[src/rtl/tmr_voter_seq_pkg.sv]
// Shared definitions for the TMR voter: channel health FSM encoding and a
// generic bitwise-majority helper sized for up to MAX_CH channels of MAX_W bits.
package tmr_voter_seq_pkg;

  typedef enum logic [1:0] {
    ST_OK      = 2'd0,
    ST_SUSPECT = 2'd1,
    ST_FAULTY  = 2'd2
  } chan_state_e;

  localparam int MAX_W    = 64;
  localparam int MAX_CH   = 7;
  localparam int MAX_BITS = MAX_W * MAX_CH;

  // Channel c occupies data[c*width +: width]; callers zero-extend into MAX_BITS.
  function automatic logic [MAX_W-1:0] majority(input logic [MAX_BITS-1:0] data,
                                                input int n_ch, input int width);
    logic [MAX_W-1:0] res;
    int ones;
    res = '0;
    for (int b = 0; b < width; b++) begin
      ones = 0;
      for (int c = 0; c < n_ch; c++) begin
        if (data[c*width + b]) ones++;
      end
      res[b] = (ones > n_ch / 2);
    end
    return res;
  endfunction

endpackage

[src/rtl/tmr_voter_seq_chan_monitor.sv]
// Per-channel health tracker: OK -> SUSPECT -> FAULTY on consecutive
// mismatching valid beats; FAULTY is sticky until clr.
module tmr_chan_monitor
  import tmr_voter_seq_pkg::*;
#(
  parameter int FAULT_THRESH = 3,
  parameter int CNT_W        = 4
) (
  input  logic        clk,
  input  logic        rst,
  input  logic        valid,
  input  logic        mismatch,
  input  logic        clr,
  output logic        fault,
  output chan_state_e state
);

  chan_state_e      state_d;
  logic [CNT_W-1:0] cnt_q;
  logic [CNT_W-1:0] cnt_d;

  function automatic logic [CNT_W-1:0] sat_inc(input logic [CNT_W-1:0] c);
    return (c == '1) ? c : c + 1'b1;
  endfunction

  always_ff @(posedge clk) begin
    if (rst) begin
      state <= ST_OK;
      cnt_q <= '0;
    end else begin
      state <= state_d;
      cnt_q <= cnt_d;
    end
  end

  always_comb begin
    state_d = state;
    cnt_d   = cnt_q;
    if (clr) begin
      state_d = ST_OK;
      cnt_d   = '0;
    end else if (valid) begin
      unique case (state)
        ST_OK: begin
          if (mismatch) begin
            cnt_d   = CNT_W'(1);
            state_d = (FAULT_THRESH == 1) ? ST_FAULTY : ST_SUSPECT;
          end
        end
        ST_SUSPECT: begin
          if (mismatch) begin
            cnt_d = sat_inc(cnt_q);
            if (int'(cnt_q) + 1 == FAULT_THRESH) state_d = ST_FAULTY;
          end else begin
            cnt_d   = '0;
            state_d = ST_OK;
          end
        end
        ST_FAULTY: ;
        default: begin
          state_d = ST_OK;
          cnt_d   = '0;
        end
      endcase
    end
  end

  assign fault = (state == ST_FAULTY);

endmodule

[src/rtl/tmr_voter_seq.sv]
// Registered N-way bitwise majority voter with per-channel fault tracking.
// Optional macro TMR_VOTER_FAULT_MASK_EN excludes faulty channels from out_data/agree.
module tmr_voter_seq
  import tmr_voter_seq_pkg::*;
#(
  parameter int WIDTH        = 8,
  parameter int N_CH         = 3,
  parameter int FAULT_THRESH = 3,
  parameter int CNT_W        = 4
) (
  input  logic                  clk,
  input  logic                  rst,
  input  logic                  in_valid,
  input  logic [N_CH*WIDTH-1:0] in_data,
  input  logic                  clr_fault,
  output logic                  out_valid,
  output logic [WIDTH-1:0]      out_data,
  output logic                  agree,
  output logic [N_CH-1:0]       mismatch,
  output logic [N_CH-1:0]       fault
);

  logic [WIDTH-1:0] maj_p0;
  logic [WIDTH-1:0] vote_p0;
  logic [N_CH-1:0]  mm_p0;
  logic             agree_p0;
  logic             hold_p0;
  logic [N_CH-1:0]  chan_fault;
  chan_state_e      chan_state [N_CH];

  // Stage p0: unmasked majority and per-channel disagreement
  assign maj_p0 = WIDTH'(majority(MAX_BITS'(in_data), N_CH, WIDTH));

  always_comb begin
    mm_p0 = '0;
    for (int c = 0; c < N_CH; c++) begin
      mm_p0[c] = (in_data[c*WIDTH +: WIDTH] != maj_p0);
    end
  end

`ifdef TMR_VOTER_FAULT_MASK_EN
  int               ones;
  int               hc;
  logic [WIDTH-1:0] ref_w;

  always_comb begin
    vote_p0  = maj_p0;
    agree_p0 = 1'b1;
    hold_p0  = 1'b0;
    ones     = 0;
    hc       = 0;
    ref_w    = '0;
    if (&chan_fault) begin
      hold_p0 = 1'b1;
    end else begin
      // Descending scan leaves the lowest-index healthy word as the tie-break reference.
      for (int c = N_CH - 1; c >= 0; c--) begin
        if (!chan_fault[c]) ref_w = in_data[c*WIDTH +: WIDTH];
      end
      for (int c = 0; c < N_CH; c++) begin
        if (!chan_fault[c] && (in_data[c*WIDTH +: WIDTH] != ref_w)) agree_p0 = 1'b0;
      end
      for (int b = 0; b < WIDTH; b++) begin
        ones = 0;
        hc   = 0;
        for (int c = 0; c < N_CH; c++) begin
          if (!chan_fault[c]) begin
            hc++;
            if (in_data[c*WIDTH + b]) ones++;
          end
        end
        vote_p0[b] = (2 * ones > hc) ? 1'b1 : (2 * ones < hc) ? 1'b0 : ref_w[b];
      end
    end
  end
`else
  always_comb begin
    vote_p0  = maj_p0;
    agree_p0 = (mm_p0 == '0);
    hold_p0  = 1'b0;
  end
`endif

  // Stage p1: registered outputs; reset discards any in-flight beat
  always_ff @(posedge clk) begin
    if (rst) begin
      out_valid <= 1'b0;
      out_data  <= '0;
      agree     <= 1'b0;
      mismatch  <= '0;
    end else if (in_valid) begin
      out_valid <= 1'b1;
      if (!hold_p0) out_data <= vote_p0;
      agree     <= agree_p0;
      mismatch  <= mm_p0;
    end else begin
      out_valid <= 1'b0;
      mismatch  <= '0;
    end
  end

  for (genvar i = 0; i < N_CH; i++) begin : g_mon
    tmr_chan_monitor #(
      .FAULT_THRESH(FAULT_THRESH),
      .CNT_W       (CNT_W)
    ) u_mon (
      .clk     (clk),
      .rst     (rst),
      .valid   (in_valid),
      .mismatch(mm_p0[i]),
      .clr     (clr_fault),
      .fault   (chan_fault[i]),
      .state   (chan_state[i])
    );

    a_fault_state : assert property (@(posedge clk) chan_fault[i] == (chan_state[i] == ST_FAULTY));
  end

  assign fault = chan_fault;

endmodule
[config.mk]
export PLATFORM = asap7
export DESIGN_NAME = tmr_voter_seq
export DESIGN_NICKNAME = d
export VERILOG_FILES = /design/src/rtl/tmr_voter_seq_pkg.sv /design/src/rtl/tmr_voter_seq_chan_monitor.sv /design/src/rtl/tmr_voter_seq.sv
export SDC_FILE = /design/constraint.sdc
export NUM_CORES = 1
export LEC_CHECK = 0
export CAP_MARGIN = 20
export CORE_AREA = 1.2 1.2 9.8 10
export CORNER = WC
export CTS_BUF_LIST = BUFx4_ASAP7_75t_R
export CTS_CLUSTER_SIZE = 30
export DETAILED_ROUTE_END_ITERATION = 8
export DIE_AREA = 0 0 11 11.2
export DONT_BUFFER_PORTS = 1
export SLEW_MARGIN = 20
export SYNTH_ARGS = -nofsm -noshare
export SYNTH_HDL_FRONTEND = slang
export SYNTH_HIERARCHICAL = 1
export SYNTH_MINIMUM_KEEP_SIZE = 0
export SYNTH_SLANG_ARGS = --single-unit
export TNS_END_PERCENT = 50
[constraint.sdc]
# times in ps, capacitances in fF
create_clock -name clk -period 460 [get_ports clk]
set_input_delay 23 -clock clk [delete_from_list [all_inputs] [get_ports clk]]
set_output_delay 23 -clock clk [all_outputs]
set_load 2 [all_outputs]
Word level (Yosys, flattened, before mapping). Index checks and enable logic that the tools add are counted.

Flip-flop bits (word level): 31. Logic and storage cells: 129. Bits of input ports: 28.

Mux-type cells: 49. Eq/ne operators: 24. Add/subtract/negate cells: 22. Bitwise operators: 4. Reductions and logical operators: 12. Magnitude comparators: 8.

Operators with widths (count): adder 32 x 2 -> 32 bit, second input constant (16); two-way mux 32 bit (16); greater-than comparator 32 x 2 -> 1 bit, second input constant (8); equality test 32 x 3 -> 1 bit, second input constant (3); two-way mux 4 bit (9); one-hot mux 4 bit (3 select lines) (3); inequality test 8 bit (3); AND reduction 4 bit (6); two-way mux 2 bit (9); inequality test 3 bit, second input constant (6); one-hot mux 2 bit (3 select lines) (3); adder 4 x 1 -> 5 bit, second input constant (3); adder 4 x 1 -> 4 bit, second input constant (3); equality test 4 bit, second input constant (3); two-way mux 1 bit (9); equality test 2 x 1 -> 1 bit, second input constant (3); equality test 2 bit, second input constant (3); zero test 2 bit (3); inequality test 2 x 1 -> 1 bit, second input constant (3); NOT 1 bit (4); OR reduction 2 bit (2); zero test 3 bit (1).

Logic depth before layout (Yosys ltp). Gate-level depths: netlist of the first run.

Depth after elaboration: 9. Mapped depth: 10. Depth with buffers taken out: 9.

Modules after synthesis. Netlist of the first run, hierarchy kept.

By module, submodules not included: tmr_chan_monitor (cells each 46, sequential area each 1.750 µm², area each 5.686 µm², times used 3); tmr_voter_seq (cells each 151, sequential area each 3.791 µm², area each 15.411 µm², times used 1).

Least setup slack after synthesis of the first run. Ideal clock, no wire load.

Kind: input to register. From: input port in_data[2]. To: register g_mon[0].u_mon.state[0]. Data required time: 430.1 ps. Setup time: 29.9 ps. Slack: 25.6 ps. Cell stages on the path: 10. Arrival: 404.5 ps. Buffers on the path: 1. Cell sequence: INVx1 -> AND3x1 -> OR4x1 -> OR4x2 -> OR2x2 -> BUFx6f -> NAND2x2 -> AOI21x1 -> OA211x2 -> AOI211x1.

Cells in the longest elaborated chain, start to end: 9. Elaborated cells on any way between the ends: 12. Those cells by class: add/sub (2); order compare (1); eq/ne (3); mux (5); reduce/logical (1).

RTL lines: start, declared (RTL line tmr_voter_seq.sv:14) `input logic [N_CH*WIDTH-1:0] in_data,`; two-way mux 1 bit (RTL line tmr_voter_seq_pkg.sv:24) `if (data[c*width + b]) ones++;`; adder 32 x 2 -> 32 bit (RTL line tmr_voter_seq_pkg.sv:24); two-way mux 32 bit (RTL line tmr_voter_seq_pkg.sv:24); adder 32 x 2 -> 32 bit (RTL line tmr_voter_seq_pkg.sv:24); two-way mux 32 bit (RTL line tmr_voter_seq_pkg.sv:24); greater-than comparator 32 x 2 -> 1 bit (RTL line tmr_voter_seq_pkg.sv:26) `res[b] = (ones > n_ch / 2);`; inequality test 8 bit (*) (RTL line tmr_voter_seq.sv:37) `mm_p0[c] = (in_data[c*WIDTH +: WIDTH] != maj_p0);`; named net mm_p0[0] (RTL line tmr_voter_seq.sv:25) `logic [N_CH-1:0] mm_p0;`; inequality test 3 bit (no line) (tied with other cells); AND reduction 4 bit (no line) / one-hot mux 2 bit (3 select lines) (equally long branches); end signal, assigned (RTL line tmr_voter_seq_chan_monitor.sv:31) `state <= state_d;`; end, declared (RTL line tmr_voter_seq_chan_monitor.sv:15) `output chan_state_e state`.

The timed path passes the listed nets; every way through them passes the cells marked *. A chain may end at the register's enable or synchronous reset.

Worst setup path in the final report of the first run.
From: input port in_data[18]. To: register g_mon[0].u_mon.cnt_q[0].

Cells in the longest elaborated chain, start to end: 5. Elaborated cells on any way between the ends: 8. Those cells by class: order compare (1); eq/ne (3); mux (3); reduce/logical (1).

RTL lines: two-way mux 32 bit (*) (RTL line tmr_voter_seq_pkg.sv:24); greater-than comparator 32 x 2 -> 1 bit (*) (RTL line tmr_voter_seq_pkg.sv:26); inequality test 8 bit (*) (RTL line tmr_voter_seq.sv:37); inequality test 3 bit (no line) (tied with other cells); AND reduction 4 bit (no line) / one-hot mux 4 bit (3 select lines) (equally long branches); end signal, assigned (RTL line tmr_voter_seq_chan_monitor.sv:32) `cnt_q <= cnt_d;`; end, declared (RTL line tmr_voter_seq_chan_monitor.sv:19) `logic [CNT_W-1:0] cnt_q;`.

Mark *: on every way between the ends. The rest lies on a longest branch, timed or not.

==> results of run 1 <==
-- power groups by stage --
stage                     logic, mW  clock network [mW]  registers (mW)
after global placement       0.0288                   0          0.0702
after CTS                    0.0328              0.0413          0.0679
after detailed placement     0.0288                   0          0.0701
after floorplan              0.0303                   0          0.0684
after global routing         0.0345              0.0433          0.0680
final                        0.0328              0.0409          0.0679
-- kinds of logic after synthesis --
kind of cell,synth area share [%]
adders and majority gates,3.23
buffers and inverters,11.6
AOI/OAI and AO/OA,22.9
and+or+nand+nor,34.4
DFF,27.8
-- how the worst max path moves through the flow --
stage | to | cells past startpoint
4_1_cts | g_mon[0].u_mon/state[0] | 9
3_3_place_gp | g_mon[0].u_mon/cnt_q[0] | 10
3_5_place_dp | g_mon[0].u_mon/cnt_q[0] | 10
5_1_grt | g_mon[0].u_mon/cnt_q[0] | 10
2_1_floorplan | g_mon[0].u_mon/state[0] | 10
6_report | g_mon[0].u_mon/cnt_q[0] | 10
-- placed cells by master (no fill, tap or decap) --
cell	Yosys	final
OR4x1	14	14
NOR3x1	1	1
AND2x4	2	2
AOI211x1	6	6
OA211x2	3	3
OR4x2	1	1
INVx2	3	5
MAJx2	8	8
OR2x2	7	7
DFFHQNx1	31	31
OA33x2	2	2
AO21x1	15	15
BUFx4	0	6
NAND2x1	9	9
BUFx2	0	25
AND3x1	33	33
OR3x1	22	22
AND2x2	6	6
INVx1	51	51
NAND2x2	3	3
NOR2x1	9	9
AOI21x1	15	15
AO32x1	1	1
AND4x1	12	12
OA21x2	25	25
-- sequential cells by signal (all words and copies together), names as in the netlist --
name,cells
g_mon.u_mon/cnt_q,12
out_data,8
g_mon.u_mon/state,6
mismatch,3
agree,1
out_valid,1
-- what timing repair did --
item	CTS	global route
gates resized for setup	0	0
hold endpoints to repair	28	0
setup endpoints to repair	0	0
hold buffers	23	0
-- per-layer routing --
metal  part of all wire [%]  vias up
M1                        -     1048
M2                       39     1320
M3                       47      145
M4                      9.0       33
M5                      5.4        0
M6                        0        0
M7                        0        -
-- area by class of cell --
| class | count | area (um^2) |
|---|---|---|
| clock inverter | 2 | 0.117 |
| timing repair buffer | 25 | 1.82 |
| fill | 394 | 38.2 |
| inverter | 54 | 2.41 |
| sequential | 31 | 9.04 |
| clock buffer | 6 | 0.612 |
| multi-input combinational | 194 | 19.7 |
| tap | 64 | 1.87 |
-- per-stage QoR --
stage | total power, mW | cells
after global placement | 0.0989 | 345
after global routing | 0.146 | 376
final | 0.142 | 376
after floorplan | 0.0987 | 289
after detailed placement | 0.0989 | 345
after CTS | 0.142 | 376
-- critical path, stage by stage --
cell and delay, ps:
INVx1 12, AND3x1 28, OR4x1 58, OR4x2 76, OR2x2 51, NAND2x2 29, AOI21x1 34, BUFx2 48
AOI21x1 17, OA21x2 37
==> PnR_summary.wiki, run 1 <==
{| class="wikitable"
! Metric !! Value
|-
| Detailed Place HPWL || roughly 500 um
|-
| Clock latency reported for the late side of the worst-skew pair || between 70 and 80 ps
|-
| Top cell type's share of synthesized area || roughly 28%
|-
| Synthesized area || roughly 32 um^2
|-
| Fraction of M4 tracks used by global routing || under 10%
|-
| Die height || ~11 um
|-
| # H-tree levels || 2
|-
| Synth warn || 35
|-
| Min-delay worst type || in2reg
|-
| TritonCTS clock tree || done
|-
| R2R depth || 5
|-
| Critical Setup Path Class || in2reg
|-
| Routed M2 length || 253 um
|-
| Length of routed M3 wiring || around 300 um
|-
| Via total after detailed routing || 2546
|-
| Global-route wire length before repair || roughly 1100 um
|-
| Antenna diode count || 0
|-
| Number of unique standard cell types used by synthesis || 26
|-
| Library cell with the largest summed area after synthesis || DFFHQNx1
|-
| Beginning of the critical path || in_data[18]
|-
| R2r startpoint || g_mon[1].u_mon/cnt_q[0]
|-
| Async set-reset flop share out of synthesis || 0%
|-
| Aggregate global-route resource usage || around 6.6%
|-
| Flops & latches, synth || 31
|-
| Placed standard-cell area || between 30 and 40 um^2
|-
| Number of design-rule violations left by the first detailed-router iteration || approximately 50
|-
| Max-cap violation count || 0
|-
| Clock slew at the register clock pins of the worst setup and hold paths || approximately 31 ps
|-
| Clock sink count || 31
|-
| Post-route standard cell area excluding fillers || roughly 36 um^2
|-
| Vias per std cell || a little under 7
|-
| Syn avg cell area || roughly 0.11 um^2
|-
| P_leak || between 300 and 400 nW
|-
| Number of slew-limit violations in the final report || 0
|-
| M3 usage || about an eighth
|-
| Initial cell density of the core || 44.0%
|-
| Sw frac || between 20% and 30%
|-
| Final Routed Wirelength || around 650 um
|-
| M4 WL || ~59 um
|-
| Top area cells in the synthesized netlist || DFFHQNx1 (28%), AND3x1 (8.9%), OA21x2 (7.9%)
|-
| Fin Clk Skew || approximately 4.7 ps
|-
| Finished Core Util || between 40% and 50%
|-
| Die Wd || around 11 um
|-
| Final critical path time including I/O delays and setup || approximately 360 ps
|-
| Pin count of the biggest net entering global routing || 13
|-
| Part of the power in the clock network || about 29%
|-
| Area overhead of the layout relative to synthesis || 9.38%
|-
| Number of iterations in the first detailed-routing pass || 3
|-
| Hold Vio Cnt, Final || 0
|-
| Most used standard cells in the synthesized netlist || INVx1 (51), AND3x1 (33), DFFHQNx1 (31)
|-
| Count of endpoints failing setup in the final report || 0
|-
| Prevailing post-synth register cell || DFFHQNx1
|-
| Share of layout cells above drive strength 1 || 29.8%
|-
| Required time reported for the critical path endpoint || around 520 ps
|-
| Number of buffers between clock root and the deepest sink || 2
|-
| Hold-critical path depth || 3
|-
| Post CTS Setup Buffer Count || 0
|-
| P_sw || around 40 uW
|-
| Outcome || complete, no violations
|-
| Reg-to-reg slack, setup || about 110 ps
|-
| Post-layout nets || ~340
|-
| Nature of the critical path endpoint || flip-flop
|-
| Number of remaining DRC errors || 0
|-
| Sequential fraction of the synthesis area || around 28%
|-
| Worst reg2reg path endpoint || g_mon[1].u_mon/cnt_q[0]
|-
| Setup tns final || 0 ps
|-
| Total nets after synthesis || between 300 and 400
|-
| Count leader, synth || INVx1
|-
| Final Cycle Share || 77.7%
|-
| Most used routing layer in global routing || M2
|-
| Hold_sp || clr_fault
|-
| Ratio of total power to cell area || ~4000 mW/mm^2
|-
| Post-Place Worst Slack || ~19 ps
|-
| Slew margin rel. || 56.0%
|-
| M2 GRT Util || between 10% and 20%
|-
| Upper clock frequency limit || 2800 MHz
|-
| Number of rows in the core area || 32
|-
| Internal Dissipation || roughly 100 uW
|-
| Final-layout worst hold slack || about 2.1 ps
|-
| Post-DRT Antenna Nets || 0
|-
| Number of placed I/O pins || 44
|-
| Share of power burned in registers || between 40% and 50%
|-
| Worst Slack Setup Final || between 100 and 150 ps
|-
| Worst Path Arrival || between 400 and 500 ps
|-
| Clock buffers created by TritonCTS || 5
|-
| Vias in the first global route || 2398
|-
| Worst Tran Pin Value || 141 ps
|-
| Clock root buffer || BUFx4
|-
| Worst ir drop on vdd || approximately 1000 uV
|-
| Die ar. || around 120 um^2
|-
| GP Congestion || roughly 0.55
|-
| Nature of the critical path startpoint || primary input
|-
| Count of port buffers added during placement || 0
|-
| Cells after Synth || between 200 and 300
|-
| Overflow left after global routing || 0
|-
| Setup repair after global routing missed its margin || no
|-
| End of the worst hold path || g_mon[0].u_mon/cnt_q[0]
|-
| Maximum fanout count along the critical path || 5
|-
| Logic pwr share || between 20% and 30%
|-
| Routed WL per cell || between 1.5 and 2 um
|-
| Core ar. || 73.7 um^2
|}
Power figures use the tool's default switching activity.
==> inputs of run 2 (changes only) <==
clock period = 360 ps   (was 460 ps; I/O delays follow)
==> PnR_summary.wiki, run 2 (synthesis gave the netlist of run 1 again) <==
{| class="wikitable"
! Metric !! Value
|-
| Outcome || complete, no violations (unchanged)
|-
| Final critical path time including I/O delays and setup || 335 ps
|-
| Ratio of total power to cell area || 4610 mW/mm^2 (was 3990 mW/mm^2)
|-
| Number of rows in the core area || 32 (unchanged)
|-
| Internal Dissipation || 134 uW (was 101 uW)
|-
| Number of remaining DRC errors || 0 (unchanged)
|-
| GP Congestion || 0.575 (was 0.555)
|-
| Post CTS Setup Buffer Count || 0 (unchanged)
|-
| Die height || 11.2 um (unchanged)
|-
| Logic pwr share || 27.6% (was 23.2%)
|-
| Max-cap violation count || 0 (unchanged)
|-
| Routed WL per cell || 1.61 um (was 1.74 um)
|-
| P_sw || 49.1 uW (was 40.0 uW)
|-
| Post-DRT Antenna Nets || 0 (unchanged)
|-
| Aggregate global-route resource usage || 6.87% (was 6.59%)
|-
| Share of power burned in registers || 46.4% (was 48.0%)
|-
| Post-cts resize count || 0 (unchanged)
|-
| Required time reported for the critical path endpoint || 419 ps (was 519 ps)
|-
| Nature of the critical path endpoint || flip-flop (unchanged)
|-
| Global-route wire length before repair || 1120 um (was 1080 um)
|-
| Length of routed M3 wiring || 313 um (was 304 um)
|-
| Overflow left after global routing || 0 (unchanged)
|-
| Placed standard-cell area || 37.5 um^2 (was 33.1 um^2)
|-
| Filler cell count || 443 (was 394)
|-
| Setup repair after global routing missed its margin || no (unchanged)
|-
| Sw frac || 26.7% (was 28.2%)
|-
| Worst Path Arrival || 394 ps (was 416 ps)
|-
| Vias per std cell || 6.51 (was 6.77)
|-
| Final Routed Wirelength || 675 um (was 653 um)
|-
| Number of buffers between clock root and the deepest sink || 2 (unchanged)
|-
| P_leak || 476 nW (was 395 nW)
|-
| Slew margin rel. || 65.3% (was 56.0%)
|-
| Clock buffers created by TritonCTS || 5 (unchanged)
|-
| Cell with the largest stage delay on the worst path || OR4x1 (was OR4x2)
|-
| Nature of the critical path startpoint || primary input (unchanged)
|-
| Slowest stage delay, CP || 67 ps (was 76 ps)
|-
| Beginning of the critical path || in_data[8] (was in_data[18])
|-
| Area overhead of the layout relative to synthesis || 22.9% (was 9.38%)
|-
| Critical Setup Path Class || in2reg (unchanged)
|-
| Share of layout cells above drive strength 1 || 44.9% (was 29.8%)
|-
| Die ar. || 123 um^2 (unchanged)
|-
| Fin Clk Skew || 3.89 ps (was 4.69 ps)
|-
| Maximum fanout count along the critical path || 5 (unchanged)
|-
| Routed M2 length || 255 um (was 253 um)
|-
| Die Wd || 11 um (unchanged)
|-
| Number of placed I/O pins || 44 (unchanged)
|-
| Post-Place Worst Slack || -38.4 ps (was 19.0 ps)
|-
| Post-route standard cell area excluding fillers || 39.9 um^2 (was 35.5 um^2)
|-
| Worst Tran Pin Value || 111 ps (was 141 ps)
|-
| Count of endpoints failing setup in the final report || 0 (unchanged)
|-
| Register cell area after layout || 9.04 um^2 (unchanged)
|-
| Number of iterations in the first detailed-routing pass || 2 (was 3)
|-
| M4 WL || 66 um (was 59 um)
|-
| Initial cell density of the core || 44.0% (unchanged)
|-
| Final standard cell count with taps included and fillers excluded || 418 (was 376)
|-
| Antenna diode count || 0 (unchanged)
|-
| Registers with the highest flip-flop counts || g_mon.u_mon/cnt_q (12), out_data (8), g_mon.u_mon/state (6) (unchanged)
|-
| Vias in the first global route || 2606 (was 2398)
|-
| Worst Slack Setup Final || 24.6 ps (was 103 ps)
|-
| Combined area of the multi-input logic cells || 19.7 um^2 (unchanged)
|-
| TritonCTS clock tree || done (unchanged)
|-
| Min-delay worst type || in2reg (unchanged)
|-
| Clock latency reported for the late side of the worst-skew pair || 76 ps (was 78 ps)
|-
| Part of the power in the clock network || 26.1% (was 28.9%)
|-
| Pin count of the biggest net entering global routing || 14 (was 13)
|-
| Number of slew-limit violations in the final report || 0 (unchanged)
|-
| Clock sink count || 31 (unchanged)
|-
| Core ar. || 73.7 um^2 (unchanged)
|-
| Count of placed standard cells including taps || 387 (was 345)
|-
| Hold Vio Cnt, Final || 0 (unchanged)
|-
| Detailed Place HPWL || 531 um (was 503 um)
|-
| Final Cycle Share || ~93%
|-
| Post-layout nets || 383 (was 339)
|-
| Hold_sp || in_valid (was clr_fault)
|-
| Worst ir drop on vdd || 1070 uV (was 1020 uV)
|-
| Number of flip-flops in the largest register || 12 (unchanged)
|-
| # H-tree levels || 2 (unchanged)
|-
| Top Metal Used || M5 (unchanged)
|-
| Upper clock frequency limit || between 2000 and 3000 MHz
|-
| Critical path, cell by cell || INVx2 > AND3x1 > OR4x1 > OR4x1 > OR2x2 > NAND2x2 > BUFx3 > AO21x1 > OA21x2 > OA21x2 > BUFx2 (was INVx1 > AND3x1 > OR4x1 > OR4x2 > OR2x2 > NAND2x2 > AOI21x1 > BUFx2 > AOI21x1 > OA21x2)
|-
| Via total after detailed routing || 2722 (was 2546)
|-
| Count of port buffers added during placement || 0 (unchanged)
|-
| Number of design-rule violations left by the first detailed-router iteration || 50 (was 51)
|-
| Clock slew at the register clock pins of the worst setup and hold paths || 28 ps (was 31 ps)
|-
| Commonest cells after routing, fill and taps aside || BUFx2 (61), AND3x1 (33), DFFHQNx1 (31) (was INVx1 (51), AND3x1 (33), DFFHQNx1 (31))
|-
| Hold buffer count at cts || 25 (was 23)
|-
| R2r startpoint || g_mon[0].u_mon/state[0] (was g_mon[1].u_mon/cnt_q[0])
|-
| Most common cell after layout, fill and taps aside || BUFx2 (was INVx1)
|-
| Top reg by flops || g_mon.u_mon/cnt_q (unchanged)
|-
| Clock root buffer || BUFx4 (unchanged)
|}
run 2: changes by cell type in the layout (fill, tap and decap cells not counted), sizes merged:
cell     change
CKINVDC      +1
BUF         +44
INV          -3
run 2: per-layer routing:
layer  GRT usage, %  vias to the layer above
M5             2.97                        0
M1                -                     1134
M2             14.4                     1403
M4             2.68                       31
M6                0                        0
M7                0                        -
M3             13.5                      154
run 2: metrics by stage:
stage	setup TNS [ps]	hold WS (ps)	util (%)	power, mW
6_report	0	1.66	54.1	0.184
5_1_grt	0	1.71	54.1	0.191
4_1_cts	0	0.217	54.1	0.185
3_5_place_dp	-327	34.0	50.8	0.134
3_3_place_gp	-311	34.3	50.8	0.134
2_1_floorplan	-240	36.1	-	0.127
run 2: critical path: cells and delay by family:
family	cells	cell delay, ps
and+or+nand+nor	5	216
AOI/OAI and AO/OA	3	93
buffers and inverters	3	65
run 2: final timing paths:
| check | slack (ps) | to | cells after the start |
|---|---|---|---|
| hold / removal | 2 | g_mon[1].u_mon/cnt_q[1] | 4 |
| setup reg to reg | 28 | g_mon[0].u_mon/cnt_q[2] | 6 |
| setup / recovery | 25 | g_mon[0].u_mon/cnt_q[2] | 11 |
| hold reg to reg | 95 | g_mon[1].u_mon/cnt_q[3] | 1 |
run 2: power by group through the flow:
stage / Combinational [mW] / Clock (mW) / Sequential [mW]
after global routing: 0.0536 / 0.0515 / 0.0855
after detailed placement: 0.0458 / 0 / 0.0882
after CTS: 0.0510 / 0.0490 / 0.0854
final: 0.0507 / 0.0480 / 0.0854
after floorplan: 0.0397 / 0 / 0.0874
after global placement: 0.0458 / 0 / 0.0882
run 2: layout make-up:
cell class / count / share of cell area, %
clock buffer: 6 / 1.54
inverter: 54 / 8.81
multi-input combinational: 194 / 49.3
sequential: 31 / 22.7
tap: 64 / 4.68
timing repair buffer: 69 / 13.0
